===== src/rtl/hasti_uart_loader_pkg.sv =====
// Shared types and constants for the UART-driven HASTI loader: bus encodings,
// command byte and FSM state enums.
package hasti_uart_loader_pkg;

  typedef enum logic [1:0] {
    HTRANS_IDLE   = 2'd0,
    HTRANS_BUSY   = 2'd1,
    HTRANS_NONSEQ = 2'd2,
    HTRANS_SEQ    = 2'd3
  } htrans_t;

  typedef enum logic [2:0] {
    HSIZE_BYTE = 3'd0,
    HSIZE_HALF = 3'd1,
    HSIZE_WORD = 3'd2
  } hsize_t;

  typedef enum logic [2:0] {
    HBURST_SINGLE = 3'd0,
    HBURST_INCR   = 3'd1
  } hburst_t;

  typedef enum logic {
    HRESP_OKAY  = 1'b0,
    HRESP_ERROR = 1'b1
  } hresp_t;

  localparam logic [3:0] HPROT_DATA = 4'b0011;
  localparam logic [7:0] CMD_WRITE  = 8'h57;

  typedef enum logic [1:0] {
    RX_IDLE,
    RX_START,
    RX_DATA,
    RX_STOP
  } rx_state_t;

  typedef enum logic [2:0] {
    P_IDLE,
    P_ADDR,
    P_DATA,
    P_BUS_A,
    P_BUS_D
  } pkt_state_t;

  // Rounded clock cycles per UART bit.
  function automatic int unsigned bit_cycles(input int unsigned clk_freq,
                                             input int unsigned baud);
    return (clk_freq + baud / 2) / baud;
  endfunction

endpackage


===== src/rtl/hasti_uart_loader_if.sv =====
// HASTI (AHB-lite) single-master bus bundle used between the loader and its target.
interface hasti_uart_loader_if;
  logic [31:0] haddr;
  logic        hwrite;
  logic [2:0]  hsize;
  logic [2:0]  hburst;
  logic        hmastlock;
  logic [3:0]  hprot;
  logic [1:0]  htrans;
  logic [31:0] hwdata;
  logic [31:0] hrdata;
  logic        hready;
  logic        hresp;

  modport master (
    output haddr, hwrite, hsize, hburst, hmastlock, hprot, htrans, hwdata,
    input  hrdata, hready, hresp
  );

  modport slave (
    input  haddr, hwrite, hsize, hburst, hmastlock, hprot, htrans, hwdata,
    output hrdata, hready, hresp
  );
endinterface


===== src/rtl/hasti_uart_loader_uart_rx.sv =====
// 8N1 UART receiver: synchronises rxd, samples mid-bit and emits one-cycle
// byte_valid or frame_err pulses.
module uart_rx
  import hasti_uart_loader_pkg::*;
#(
  parameter int unsigned BIT_CYCLES = 174
) (
  input  logic       hclk,
  input  logic       reset,
  input  logic       rxd,
  output logic [7:0] byte_data,
  output logic       byte_valid,
  output logic       frame_err
);

  localparam int unsigned CNT_W = $clog2(BIT_CYCLES);
  localparam logic [CNT_W-1:0] BIT_LAST  = CNT_W'(BIT_CYCLES - 1);
  localparam logic [CNT_W-1:0] HALF_LAST = CNT_W'(BIT_CYCLES / 2 - 1);

  logic            rxd_p0, rxd_p1, rxd_p2;
  logic            fall;
  rx_state_t       state_q, state_d;
  logic [CNT_W-1:0] cnt_q, cnt_d;
  logic [2:0]      bit_q, bit_d;
  logic [7:0]      shreg_q, shreg_d;
  logic            byte_valid_d, frame_err_d;

  // Synchroniser stages; p2 is kept only to detect the falling edge.
  always_ff @(posedge hclk) begin
    if (reset) begin
      rxd_p0 <= 1'b1;
      rxd_p1 <= 1'b1;
      rxd_p2 <= 1'b1;
    end else begin
      rxd_p0 <= rxd;
      rxd_p1 <= rxd_p0;
      rxd_p2 <= rxd_p1;
    end
  end

  // Edge-triggered start also covers the wait-for-high after a framing error.
  assign fall = rxd_p2 & ~rxd_p1;

  always_comb begin
    state_d      = state_q;
    cnt_d        = cnt_q;
    bit_d        = bit_q;
    shreg_d      = shreg_q;
    byte_valid_d = 1'b0;
    frame_err_d  = 1'b0;
    unique case (state_q)
      RX_IDLE: begin
        cnt_d = '0;
        bit_d = '0;
        if (fall) state_d = RX_START;
      end
      RX_START: begin
        if (cnt_q == HALF_LAST) begin
          cnt_d   = '0;
          state_d = rxd_p1 ? RX_IDLE : RX_DATA;
        end else begin
          cnt_d = cnt_q + CNT_W'(1);
        end
      end
      RX_DATA: begin
        if (cnt_q == BIT_LAST) begin
          cnt_d   = '0;
          shreg_d = {rxd_p1, shreg_q[7:1]};
          bit_d   = bit_q + 3'd1;
          if (bit_q == 3'd7) state_d = RX_STOP;
        end else begin
          cnt_d = cnt_q + CNT_W'(1);
        end
      end
      RX_STOP: begin
        if (cnt_q == BIT_LAST) begin
          cnt_d        = '0;
          state_d      = RX_IDLE;
          byte_valid_d = rxd_p1;
          frame_err_d  = ~rxd_p1;
        end else begin
          cnt_d = cnt_q + CNT_W'(1);
        end
      end
      default: state_d = RX_IDLE;
    endcase
  end

  always_ff @(posedge hclk) begin
    if (reset) begin
      state_q    <= RX_IDLE;
      cnt_q      <= '0;
      bit_q      <= '0;
      byte_valid <= 1'b0;
      frame_err  <= 1'b0;
    end else begin
      state_q    <= state_d;
      cnt_q      <= cnt_d;
      bit_q      <= bit_d;
      byte_valid <= byte_valid_d;
      frame_err  <= frame_err_d;
    end
  end

  always_ff @(posedge hclk) begin
    shreg_q <= shreg_d;
  end

  assign byte_data = shreg_q;

endmodule


===== src/rtl/hasti_uart_loader.sv =====
// UART command-packet loader acting as a HASTI master: 'W' + addr + data
// (little-endian) becomes one single-word write.
module hasti_uart_loader
  import hasti_uart_loader_pkg::*;
#(
  parameter int unsigned CLK_FREQ     = 20_000_000,
  parameter int unsigned BAUD         = 115200,
  parameter int unsigned TIMEOUT_BITS = 32
) (
  input  logic                hclk,
  input  logic                reset,
  input  logic                rxd,
  hasti_uart_loader_if.master bus,
  output logic                busy,
  output logic [3:0]          loader_err,
  output logic [15:0]         words_cnt
);

  localparam int unsigned BIT_CYCLES     = bit_cycles(CLK_FREQ, BAUD);
  localparam int unsigned TIMEOUT_CYCLES = TIMEOUT_BITS * BIT_CYCLES;
  localparam int unsigned TO_W           = $clog2(TIMEOUT_CYCLES + 1);
  localparam logic [TO_W-1:0] TO_LAST    = TO_W'(TIMEOUT_CYCLES - 1);

  logic [7:0]      byte_data;
  logic            byte_valid, frame_err;
  logic            hold_full_q;
  logic [7:0]      hold_data_q;
  logic            pop, load, overrun;
  pkt_state_t      pkt_q, pkt_d;
  logic [1:0]      byte_cnt_q, byte_cnt_d;
  logic [TO_W-1:0] to_cnt_q;
  logic            timeout;
  logic [31:0]     addr_sr, data_sr;
  logic [31:0]     haddr_q, hwdata_q;
  logic            align_set, bus_ok, bus_fail;
  htrans_t         htrans_c;
  logic            hwrite_c;
  logic            hrdata_unused;

  uart_rx #(.BIT_CYCLES(BIT_CYCLES)) u_rx (
    .hclk       (hclk),
    .reset      (reset),
    .rxd        (rxd),
    .byte_data  (byte_data),
    .byte_valid (byte_valid),
    .frame_err  (frame_err)
  );

  // Holding register: bytes are consumed only while the packet FSM is assembling.
  assign pop     = hold_full_q && (pkt_q == P_IDLE || pkt_q == P_ADDR || pkt_q == P_DATA);
  assign load    = byte_valid && (!hold_full_q || pop);
  assign overrun = byte_valid && hold_full_q && !pop;

  always_ff @(posedge hclk) begin
    if (reset)     hold_full_q <= 1'b0;
    else if (load) hold_full_q <= 1'b1;
    else if (pop)  hold_full_q <= 1'b0;
  end

  always_ff @(posedge hclk) begin
    if (load) hold_data_q <= byte_data;
  end

  assign timeout = (to_cnt_q == TO_LAST);

  always_comb begin
    pkt_d      = pkt_q;
    byte_cnt_d = byte_cnt_q;
    align_set  = 1'b0;
    bus_ok     = 1'b0;
    bus_fail   = 1'b0;
    htrans_c   = HTRANS_IDLE;
    hwrite_c   = 1'b0;
    unique case (pkt_q)
      P_IDLE: begin
        if (pop && hold_data_q == CMD_WRITE) begin
          pkt_d      = P_ADDR;
          byte_cnt_d = '0;
        end
      end
      P_ADDR: begin
        if (pop) begin
          byte_cnt_d = byte_cnt_q + 2'd1;
          if (byte_cnt_q == 2'd3) pkt_d = P_DATA;
        end else if (timeout) begin
          pkt_d = P_IDLE;
        end
      end
      P_DATA: begin
        if (pop) begin
          byte_cnt_d = byte_cnt_q + 2'd1;
          if (byte_cnt_q == 2'd3) begin
            if (addr_sr[1:0] != 2'b00) begin
              align_set = 1'b1;
              pkt_d     = P_IDLE;
            end else begin
              pkt_d = P_BUS_A;
            end
          end
        end else if (timeout) begin
          pkt_d = P_IDLE;
        end
      end
      P_BUS_A: begin
        htrans_c = HTRANS_NONSEQ;
        hwrite_c = 1'b1;
        if (bus.hready) pkt_d = P_BUS_D;
      end
      P_BUS_D: begin
        if (bus.hready) begin
          pkt_d    = P_IDLE;
          bus_fail = (bus.hresp == HRESP_ERROR);
          bus_ok   = (bus.hresp != HRESP_ERROR);
        end
      end
      default: pkt_d = P_IDLE;
    endcase
  end

  always_ff @(posedge hclk) begin
    if (reset) begin
      pkt_q      <= P_IDLE;
      byte_cnt_q <= '0;
    end else begin
      pkt_q      <= pkt_d;
      byte_cnt_q <= byte_cnt_d;
    end
  end

  // Timeout measures idle time since the last byte of an open packet.
  always_ff @(posedge hclk) begin
    if (reset)
      to_cnt_q <= '0;
    else if ((pkt_q == P_ADDR || pkt_q == P_DATA) && !pop)
      to_cnt_q <= to_cnt_q + TO_W'(1);
    else
      to_cnt_q <= '0;
  end

  // First byte received lands in bits [7:0].
  always_ff @(posedge hclk) begin
    if (pop && pkt_q == P_ADDR) addr_sr <= {hold_data_q, addr_sr[31:8]};
    if (pop && pkt_q == P_DATA) data_sr <= {hold_data_q, data_sr[31:8]};
  end

  // Address and write data are latched at phase entry so they stay put through stalls.
  always_ff @(posedge hclk) begin
    if (reset) begin
      haddr_q  <= '0;
      hwdata_q <= '0;
    end else begin
      if (pkt_q == P_DATA && pkt_d == P_BUS_A)  haddr_q  <= addr_sr;
      if (pkt_q == P_BUS_A && pkt_d == P_BUS_D) hwdata_q <= data_sr;
    end
  end

  always_ff @(posedge hclk) begin
    if (reset) begin
      loader_err <= '0;
      words_cnt  <= '0;
    end else begin
      loader_err <= loader_err | {bus_fail, align_set, overrun, frame_err};
      if (bus_ok) words_cnt <= words_cnt + 16'd1;
    end
  end

  assign busy          = (pkt_q != P_IDLE);
  assign bus.haddr     = haddr_q;
  assign bus.hwdata    = hwdata_q;
  assign bus.htrans    = htrans_c;
  assign bus.hwrite    = hwrite_c;
  assign bus.hsize     = HSIZE_WORD;
  assign bus.hburst    = HBURST_SINGLE;
  assign bus.hmastlock = 1'b0;
  assign bus.hprot     = HPROT_DATA;
  assign hrdata_unused = ^bus.hrdata;

endmodule


===== src/flat_wrapper.sv =====
// flat-port wrapper written by rule: the top's interface ports become plain ports
module hasti_uart_loader_flat import hasti_uart_loader_pkg::*;
#(
  parameter int unsigned CLK_FREQ     = 20_000_000,
  parameter int unsigned BAUD         = 115200,
  parameter int unsigned TIMEOUT_BITS = 32
)
  (hclk, reset, rxd, busy, loader_err, words_cnt, bus_haddr, bus_hwrite, bus_hsize, bus_hburst, bus_hmastlock, bus_hprot, bus_htrans, bus_hwdata, bus_hrdata, bus_hready, bus_hresp);
  hasti_uart_loader_if bus_i ();
  input  logic hclk;
  input  logic reset;
  input  logic rxd;
  output logic busy;
  output logic [3:0] loader_err;
  output logic [15:0] words_cnt;
  output wire logic [$bits(bus_i.haddr)-1:0] bus_haddr;
  output wire logic [$bits(bus_i.hwrite)-1:0] bus_hwrite;
  output wire logic [$bits(bus_i.hsize)-1:0] bus_hsize;
  output wire logic [$bits(bus_i.hburst)-1:0] bus_hburst;
  output wire logic [$bits(bus_i.hmastlock)-1:0] bus_hmastlock;
  output wire logic [$bits(bus_i.hprot)-1:0] bus_hprot;
  output wire logic [$bits(bus_i.htrans)-1:0] bus_htrans;
  output wire logic [$bits(bus_i.hwdata)-1:0] bus_hwdata;
  input wire logic [$bits(bus_i.hrdata)-1:0] bus_hrdata;
  input wire logic [$bits(bus_i.hready)-1:0] bus_hready;
  input wire logic [$bits(bus_i.hresp)-1:0] bus_hresp;
  assign bus_haddr = bus_i.haddr;
  assign bus_hwrite = bus_i.hwrite;
  assign bus_hsize = bus_i.hsize;
  assign bus_hburst = bus_i.hburst;
  assign bus_hmastlock = bus_i.hmastlock;
  assign bus_hprot = bus_i.hprot;
  assign bus_htrans = bus_i.htrans;
  assign bus_hwdata = bus_i.hwdata;
  assign bus_i.hrdata = bus_hrdata;
  assign bus_i.hready = bus_hready;
  assign bus_i.hresp = bus_hresp;
  hasti_uart_loader #(.CLK_FREQ(CLK_FREQ), .BAUD(BAUD), .TIMEOUT_BITS(TIMEOUT_BITS)) u_core (.hclk(hclk), .reset(reset), .rxd(rxd), .bus(bus_i), .busy(busy), .loader_err(loader_err), .words_cnt(words_cnt));
endmodule

===== config.mk =====
export PLATFORM = asap7
export DESIGN_NAME = hasti_uart_loader_flat
export DESIGN_NICKNAME = d
export VERILOG_FILES = /design/src/rtl/hasti_uart_loader_pkg.sv /design/src/rtl/hasti_uart_loader_if.sv /design/src/rtl/hasti_uart_loader_uart_rx.sv /design/src/rtl/hasti_uart_loader.sv /design/src/flat_wrapper.sv
export SDC_FILE = /design/constraint.sdc
export NUM_CORES = 1
export LEC_CHECK = 0
export BUFFER_PORTS_ARGS = -buffer_cell BUFx4_ASAP7_75t_R
export CAP_MARGIN = 20
export CORE_UTILIZATION = 40
export CORNER = TC
export CTS_CLUSTER_SIZE = 40
export DETAILED_ROUTE_END_ITERATION = 12
export MAX_ROUTING_LAYER = M5
export PLACE_DENSITY = 0.64
export SYNTH_ARGS = -nofsm -noshare
export SYNTH_HDL_FRONTEND = slang
export SYNTH_SLANG_ARGS = --single-unit
export TNS_END_PERCENT = 1

===== constraint.sdc =====
# times in ps, capacitances in fF
create_clock -name hclk -period 354 [get_ports hclk]
set_clock_uncertainty 10 [all_clocks]
set_input_delay 35.4 -clock hclk [delete_from_list [all_inputs] [get_ports hclk]]
set_output_delay 35.4 -clock hclk [all_outputs]
set_load 10 [all_outputs]

==> results_dict.tcl, run 1 <==
set metrics [dict create \
    status "finished clean" \
    min_path_type "input pin to flip-flop" \
    p_leak_nw 148 \
    grt_setup_unrepaired "true" \
    placement.cell_area_um2 130 \
    timing.fmax_ghz 2.92 \
    post-route-util 0.465 \
    synth.area.top_cells "DFFHQNx1 (49%), NAND2x1 (7.9%), OA211x2 (6.3%)" \
    clockBufferDepth 3 \
    antenna_left 0 \
    p_clk_frac 0.413 \
    clk_latency_ps 95 \
    drv_slew 0 \
    synth-main-ff-cell "DFFHQNx1" \
    grt_pass1_wl_um 3300 \
    grt.overflow.total 0 \
    cp.arrival_ps 297 \
    cts_buffers 24 \
    io_pins 136 \
    power_mw 1.22 \
    worstSetupPathType "flip-flop to primary output" \
    power_frac_comb 0.026 \
    die_w_um 19.3 \
    fin_crit_ps 342 \
    die_y_um 19.3 \
    avgSynthCellArea_um2 0.129 \
    finalWeightedCongestion 0.545 \
    peakVddDrop_uv 3260 \
    dr.pass1.iters 4 \
    cp.required_ps 309 \
    viasPerCell 6.48 \
    synth_seq_cells 201 \
    tightest_slew_ps 117 \
    wl_per_cell_um 1.76 \
    synth-xor-area-share 0.00933 \
    cts_root_buf "BUFx4" \
    route.vias.total 7548 \
    maxCapViolCount 0 \
    worst_setup_path_end_kind "primary output" \
    dp_slack_ps 33.4 \
    routed_wl_um 2050 \
    drive_gt1_frac 0.346 \
    slew_headroom 0.636 \
    async_flop_share 0 \
    yosys-top-cells-count "DFFHQNx1 (201), INVx1 (167), NAND2x1 (108)" \
    synth_compound_area_frac 0.189 \
    track_usage 0.0861 \
    clk_pin_slew_ps 16 \
    synth_comb_area_leader "simple AND/OR/NAND/NOR gates" \
    grt_max_degree 65 \
    start_kind "flip-flop" \
    pwr-share-seq 0.561 \
    finalNonFillerCells 1165 \
    finalSetupViolCount 0 \
    synth-simple-area-share 0.207 \
    dp_hpwl_um 1380 \
    core-area_um2 294 \
    synth.top_cell.area_share 0.487 \
    synthAdderAreaFrac 0 \
    die_area_um2 374 \
    num_rows 63 \
    dp_cells 1115 \
    diodes 0 \
    design_area_um2 137 \
    cts_sinks 201 \
    first_global_vias 7092 \
    yosysMostFrequentCell "DFFHQNx1" \
    cts_tree "built" \
    postSynthCellCount 935 \
    synth_largest_area_cell "DFFHQNx1" \
    num-nets-final 1064 \
    yosysWarnings 1 \
    fin_ws_ps 11.5 \
    power_density_mw_per_mm2 8920 \
    drtIter0Drc 195 \
    power_switching_uw 253 \
    syn_to_final_growth_pct 13.8 \
    drc 0 \
    internal_power_uw 968 \
    hold_viol 0 \
    port_buffers 91 \
    netlist_area_um2 120 \
    initial_core_util 0.409 \
    finalCritPeriodShare 0.967 \
    htreeDepth 1 \
    p_sw_frac 0.207 \
    yosysUniqueCellTypes 34 \
    ys_seq_area_frac 0.487 \
    cp_max_fo 13 \
]
[per-stage QoR]
stage	hold slack, ps	setup TNS (ps)
floorplan	35.5	0
global placement	36.4	0
detailed placement	36.2	0
CTS	4.18	0
global route	2.66	-7.43
finish	7.06	0
[registers in the layout (all words and copies together), names as in the netlist, 4 cells and up]
register and flops:
u_core.u_rx.cnt_q 8, u_core.hold_data_q 8, u_core.loader_err 4, u_core.to_cnt_q 13, u_core.data_sr 32, u_core.bus.haddr 32
u_core.words_cnt 16, u_core.u_rx.byte_data 8, u_core.bus.hwdata 32, u_core.addr_sr 32
[placed cells by master (no fill, tap or decap), drive strengths merged, types with 2 or more instances in the layout]
master / instances
AND2: 26
AND3: 35
AND4: 7
AND5: 3
AO21: 35
AO32: 2
AOI21: 22
BUF: 164
DFFHQN: 201
INV: 168
NAND2: 108
NAND3: 2
NOR2: 10
OA21: 74
OA211: 65
OAI21: 12
OR2: 16
OR3: 49
OR4: 13
OR5: 5
TIEHI: 3
TIELO: 9
XNOR2: 4
XOR2: 3
[cell type report]
type / instances / area [um^2]
flip-flops and latches: 201 / 58.6
tie cells: 12 / 0.525
fillers: 1539 / 157
multi-input cells: 494 / 48.7
repair buffers: 126 / 12.5
clock buffers: 38 / 5.41
well taps: 126 / 3.67
inverters: 168 / 7.38
[final timing paths]
check | depth (start not counted) | to | startpoint | slack [ps]
max | 4 | bus_hwrite | u_core.pkt_q[2] | 12
max reg2reg | 7 | u_core.bus.haddr[14] | u_core.pkt_q[1] | 25
min | 4 | u_core.loader_err[3] | bus_hresp | 7
min reg2reg | 1 | u_core.u_rx.rxd_p1 | u_core.u_rx.rxd_p0 | 36
[worst max-delay path, cell delays in order, from the launching register on]
cell	delay [ps]
DFFHQNx1	58
BUFx3	30
AND3x1	35
BUFx3	33
BUFx4	43
[repair_timing]
action | 4_1_cts | 5_1_grt
setup buffers | 1 | 1
hold buffers | 10 | 0
endpoints found under the setup margin | 2 | 2
gates cloned | 0 | 0
endpoints found under the hold margin | 19 | 0
resized for setup | 1 | 1
[kinds of logic (layout without fill, tap and decap cells)]
group,count (synthesis),count (layout)
AOI/OAI and AO/OA,212,212
xor gates and xnor gates,7,7
buffers and inverters,238,332
DFF,201,201
other,2,12
and+or+nand+nor,275,275
[routing by layer]
metal,global-route usage,wire length [um],up-vias
M7,-,0,-
M6,-,0,0
M5,0.0164,67,0
M4,0.0176,134,92
M3,0.126,931,242
M2,0.163,916,4032
M1,-,-,3182
[power by group through the flow]
stage	logic [mW]	clock network (mW)	registers (mW)
after floorplan	0.0304	0	0.705
after global placement	0.0303	0	0.706
after detailed placement	0.0304	0	0.706
after CTS	0.0322	0.511	0.685
after global routing	0.0338	0.533	0.684
final	0.0319	0.504	0.685
(Power assumes the default switching activity.)
==> run 2: changes to the inputs <==
REMOVE_ABC_BUFFERS = 1   (was unset)
==> run 2 against run 1 <==
  * Final area is 0.15% higher
  * Non-clock buffer count decreased by 3
  * First-iteration DRC count is 21% lower
  * Highest routed layer unchanged
==> results_dict.tcl, run 2 (synthesis gave the netlist of run 1 again) <==
set metrics [dict create \
    whs_path_depth 5 \
    worst_setup_path_end_kind "primary output" \
    power_density_mw_per_mm2 9090 \
    diodes 0 \
    cp.arrival_ps 290 \
    r2r_cells 8 \
    cp.required_ps 309 \
    maxCapViolCount 0 \
    drc 0 \
    r2r-end "u_core.bus.haddr[12]" \
    hold_viol 0 \
    first_global_vias 7065 \
    grt_pass1_wl_um 3300 \
    clockBufferDepth 3 \
    die_y_um 19.3 \
    num-nets-final 1061 \
    fin_setup_tns_ps 0 \
    start_kind "flip-flop" \
    dr.pass1.iters 3 \
    fin_ws_ps 19.0 \
    worstSetupPathType "flip-flop to primary output" \
    r2r_slack_ps 24 \
    io_pins 136 \
    finalCritPeriodShare 0.946 \
    syn_to_final_growth_pct 13.9 \
    viasPerCell 6.48 \
    tightest_slew_ps 159 \
    clk_pin_slew_ps 16 \
    peakVddDrop_uv 3360 \
    routed-wl-m4_um 147 \
    hp-start "bus_hresp" \
    timing.rr.start "u_core.pkt_q[0]" \
    num_rows 63 \
    core-area_um2 294 \
    worst_hold_slack_ps 5.53 \
    wl_m3_um 894 \
    fin_crit_ps 335 \
    min_path_type "input pin to flip-flop" \
    grt.overflow.total 0 \
    cts_tree "built" \
    power_switching_uw 257 \
    finalSetupViolCount 0 \
    internal_power_uw 988 \
    dp_hpwl_um 1320 \
    timing.fmax_ghz 2.99 \
    wl_per_cell_um 1.72 \
    drtIter0Drc 154 \
    p_clk_frac 0.425 \
    final_common_cell "DFFHQNx1" \
    p_leak_nw 148 \
    grt_setup_unrepaired "false" \
    drive_gt1_frac 0.347 \
    route.vias.total 7559 \
    cp_cell_sequence "BUFx3, AND3x2, BUFx6f, BUFx4" \
    wl_m2_um 892 \
    power_frac_comb 0.026 \
    cpMaxStageDelayCell "DFFHQNx1" \
    hold_path_end "u_core.words_cnt[1]" \
    htreeDepth 1 \
    dp_slack_ps 33.8 \
    antenna_left 0 \
    cts_sinks 201 \
    initial_core_util 0.409 \
    routed_wl_um 2010 \
    status "finished clean" \
    slew_headroom 0.504 \
    die_area_um2 374 \
    cts_buffers 24 \
    clk_latency_ps 95 \
    post-route-util 0.466 \
    die_w_um 19.3 \
    pwr-share-seq 0.549 \
    track_usage 0.0856 \
    final_cell_mix "DFFHQNx1 (200), INVx1 (166), NAND2x1 (108), BUFx4 (94), OA21x2 (74)" \
    port_buffers 91 \
    cp_max_fo 21 \
    finalWeightedCongestion 0.547 \
    cts_root_buf "BUFx4" \
    cpPeakStageDelay_ps 55 \
    p_sw_frac 0.207 \
    drv_slew 0 \
    grt_max_degree 65 \
]
-- run 2: area by class of cell --
| class | instances | area [um^2] |
|---|---|---|
| Clock buffer | 42 | 5.83 |
| Clock inverter | 1 | 0.0729 |
| Fill cell | 1517 | 157 |
| Inverter | 168 | 7.38 |
| Multi-Input combinational cell | 494 | 48.7 |
| Sequential cell | 201 | 58.6 |
| Tap cell | 126 | 3.67 |
| Tie cell | 12 | 0.525 |
| Timing Repair Buffer | 123 | 12.2 |
-- run 2: worst max-delay path by stage --
stage / startpoint / endpoint / slack [ps]
2_1_floorplan: u_core.hold_full_q / u_core.pkt_q[1] / -168
3_3_place_gp: u_core.pkt_q[0] / u_core.words_cnt[15] / 39
3_5_place_dp: u_core.pkt_q[0] / u_core.words_cnt[15] / 34
4_1_cts: u_core.pkt_q[2] / bus_hwrite / 14
5_1_grt: u_core.pkt_q[2] / bus_hwrite / 4
6_report: u_core.pkt_q[2] / bus_hwrite / 19
-- run 2: power by group through the flow --
| stage | Combinational (mW) | Clock [mW] | Sequential, mW |
|---|---|---|---|
| after floorplan | 0.0223 | 0 | 0.706 |
| after global placement | 0.0302 | 0 | 0.706 |
| after detailed placement | 0.0303 | 0 | 0.706 |
| after CTS | 0.0317 | 0.538 | 0.684 |
| after global routing | 0.0335 | 0.559 | 0.683 |
| final | 0.0318 | 0.529 | 0.684 |
-- run 2: routing by layer --
metal | vias to the layer above | part of all wire | GRT usage
M4 | 88 | 0.073 | 0.0199
M1 | 3181 | - | -
M7 | - | 0 | -
M5 | 0 | 0.036 | 0.0178
M2 | 4017 | 0.44 | 0.157
M6 | 0 | 0 | -
M3 | 273 | 0.45 | 0.127
-- run 2: timing repair --
action                                  in CTS  in global routing
endpoints found under the setup margin       2                  0
hold buffers                                 7                  1
gates resized for setup                      5                  0
setup buffers                                4                  0
endpoints found under the hold margin       18                  1
-- run 2: stage by stage --
step / area, um^2 / std cells / total power [mW]
floorplan: 115 / 875 / 0.728
global placement: 130 / 1112 / 0.736
detailed placement: 130 / 1112 / 0.736
CTS: 137 / 1166 / 1.25
global route: 137 / 1167 / 1.28
finish: 137 / 1167 / 1.25
-- run 2: worst max-delay path: cells and delay by family, from the launching register on --
kind | cells | cell delay, ps
flip-flops | 1 | 55
buffers and inverters | 3 | 97
AND/OR/NAND/NOR | 1 | 39
==> run 3: changes to the inputs <==
BUFFER_PORTS_ARGS = -buffer_cell BUFx2_ASAP7_75t_R   (was -buffer_cell BUFx4_ASAP7_75t_R)
CELL_PAD_IN_SITES_DETAIL_PLACEMENT = 2   (was unset)
CELL_PAD_IN_SITES_GLOBAL_PLACEMENT = 2   (was unset)
CORE_UTILIZATION = 37   (was 40)
PLACE_DENSITY = 0.84   (was 0.64)
==> run 3 against run 2 <==
  * Total power rose by 2.0%
  * Hold slack got worse by 1.9 ps
  * First-iteration DRC count fell by 16%
  * Non-clock buffer count rose by 3
  * Routed wire length rose by 15%
  * Final area fell by 1.4%
  * Sequential share of layout area rose by 0.62 points
  * Fmax fell by 2.4%
  * Critical path depth rose by 4
  * Critical path type is now flip-flop to flip-flop
==> results_dict.tcl, run 3 (synthesis gave the netlist of run 1 again) <==
set metrics [dict create \
    status "finished clean" \
    cpMostUsedCell "BUFx3" \
    power_mw 1.27 \
    maxCapViolCount 0 \
    clk_pin_slew_ps 16 \
    hold_viol 0 \
    worstSetupPathType "flip-flop to flip-flop" \
    track_usage 0.0897 \
    grt.overflow.total 0 \
    fin_ws_ps 10.9 \
    syn_to_final_growth_pct 12.3 \
    hold_path_end "u_core.pkt_q[0]" \
    wl_per_cell_um 1.97 \
    htreeDepth 1 \
    num-nets-final 1065 \
    die_area_um2 401 \
    grt_max_degree 65 \
    cp_cell_sequence "BUFx3, BUFx3, OAI21x1, OR4x1, OR4x1, BUFx3, NAND2x1, OA211x2" \
    tightest_slew_ps 164 \
    min_path_type "input pin to flip-flop" \
    dp_hpwl_um 1530 \
    route.vias.total 7749 \
    drc 0 \
    fin_crit_ps 343 \
    finalWeightedCongestion 0.556 \
    cts_sinks 201 \
    cp_max_fo 25 \
    first_global_vias 7767 \
    die_w_um 20.0 \
    dp_slack_ps 30.8 \
    timing.fmax_ghz 2.91 \
    timing.rr.start "u_core.pkt_q[0]" \
    core-area_um2 320 \
    cts_tree "built" \
    peakVddDrop_uv 3270 \
    die_y_um 20.0 \
    r2r_cells 8 \
    clk_latency_ps 96 \
    port_buffers 91 \
    cp.arrival_ps 412 \
    worst_hold_slack_ps 3.62 \
    start_kind "flip-flop" \
    cpPeakStageDelay_ps 61 \
    grt_pass1_wl_um 3750 \
    grt_setup_unrepaired "false" \
    p_leak_nw 140 \
    drtIter0Drc 130 \
    hp-start "bus_hready" \
    drive_gt1_frac 0.348 \
    routed_wl_um 2310 \
    r2r_slack_ps 11 \
    cp.required_ps 423 \
    num_rows 66 \
    initial_core_util 0.375 \
    dr.pass1.iters 3 \
    io_pins 136 \
    r2r-end "u_core.bus.haddr[10]" \
    final_cell_mix "DFFHQNx1 (199), INVx1 (166), NAND2x1 (108), BUFx2 (105), OA21x2 (74)" \
    slew_headroom 0.488 \
    viasPerCell 6.60 \
    drv_slew 0 \
    worst_setup_path_end_kind "flip-flop" \
    finalSetupViolCount 0 \
    power_density_mw_per_mm2 9410 \
    cts_buffers 25 \
    antenna_left 0 \
    finalCritPeriodShare 0.969 \
    diodes 0 \
    whs_path_depth 5 \
    cpMaxStageDelayCell "DFFHQNx2" \
    clockBufferDepth 3 \
    final_common_cell "DFFHQNx1" \
    cts_root_buf "BUFx4" \
]
-- run 3: cell count changes in the layout (fill, tap and decap cells not counted), sizes merged --
| cell | before | now |
|---|---|---|
| BUF | 165 | 167 |
| INV | 169 | 168 |
-- run 3: final cells by class --
class	count	area, um^2
multi-input combinational	494	48.7
timing repair buffer	126	9.87
sequential	201	58.6
clock buffer	41	6.11
inverter	168	7.38
tie	12	0.525
tap	132	3.85
fill	1987	185
-- run 3: per-stage QoR --
stage	area, um^2	setup TNS, ps	cells	utilization
3_5_place_dp	128	0	1119	0.399
3_3_place_gp	128	0	1119	0.399
6_report	135	0	1174	0.422
2_1_floorplan	115	-16101	875	-
5_1_grt	135	0	1174	0.422
4_1_cts	135	0	1171	0.421
-- run 3: layer usage --
metal	vias up	global-route usage	routed length (um)
M1	3186	-	-
M5	0	0.0155	67
M4	83	0.0158	112
M3	237	0.138	1090
M2	4243	0.165	1040
M7	-	-	0
M6	0	-	0
-- run 3: how the worst max path moves through the flow --
| stage | start | endpoint | slack [ps] | cells after the start |
|---|---|---|---|---|
| after floorplan | u_core.hold_full_q | u_core.pkt_q[1] | -168 | 5 |
| after global placement | u_core.pkt_q[1] | u_core.bus.haddr[4] | 32 | 6 |
| after detailed placement | u_core.pkt_q[1] | u_core.bus.haddr[26] | 31 | 6 |
| after CTS | u_core.pkt_q[1] | bus_hwrite | 7 | 4 |
| after global routing | u_core.pkt_q[0] | u_core.bus.haddr[26] | 2 | 8 |
| final | u_core.pkt_q[0] | u_core.bus.haddr[10] | 11 | 8 |
-- run 3: critical path: cells and delay by family, from the launching register on --
family | cells | cell delay (ps)
and+or+nand+nor | 3 | 113
buffers and inverters | 3 | 87
DFF | 1 | 61
AOI/OAI and AO/OA | 2 | 41
-- run 3: timing repair --
action	4_1_cts	5_1_grt
pin swaps	0	0
resized for setup	7	1
hold buffers	7	3
hold endpoints to repair	16	3
setup buffers	4	0
endpoints found under the setup margin	2	2
-- run 3: where the power goes --
part	switching, mW	internal, mW	total [mW]
Clock	0.236	0.318	0.554
Combinational	0.0229	0.00918	0.0322
Sequential	0.00316	0.682	0.685
Total	0.262	1.01	1.27
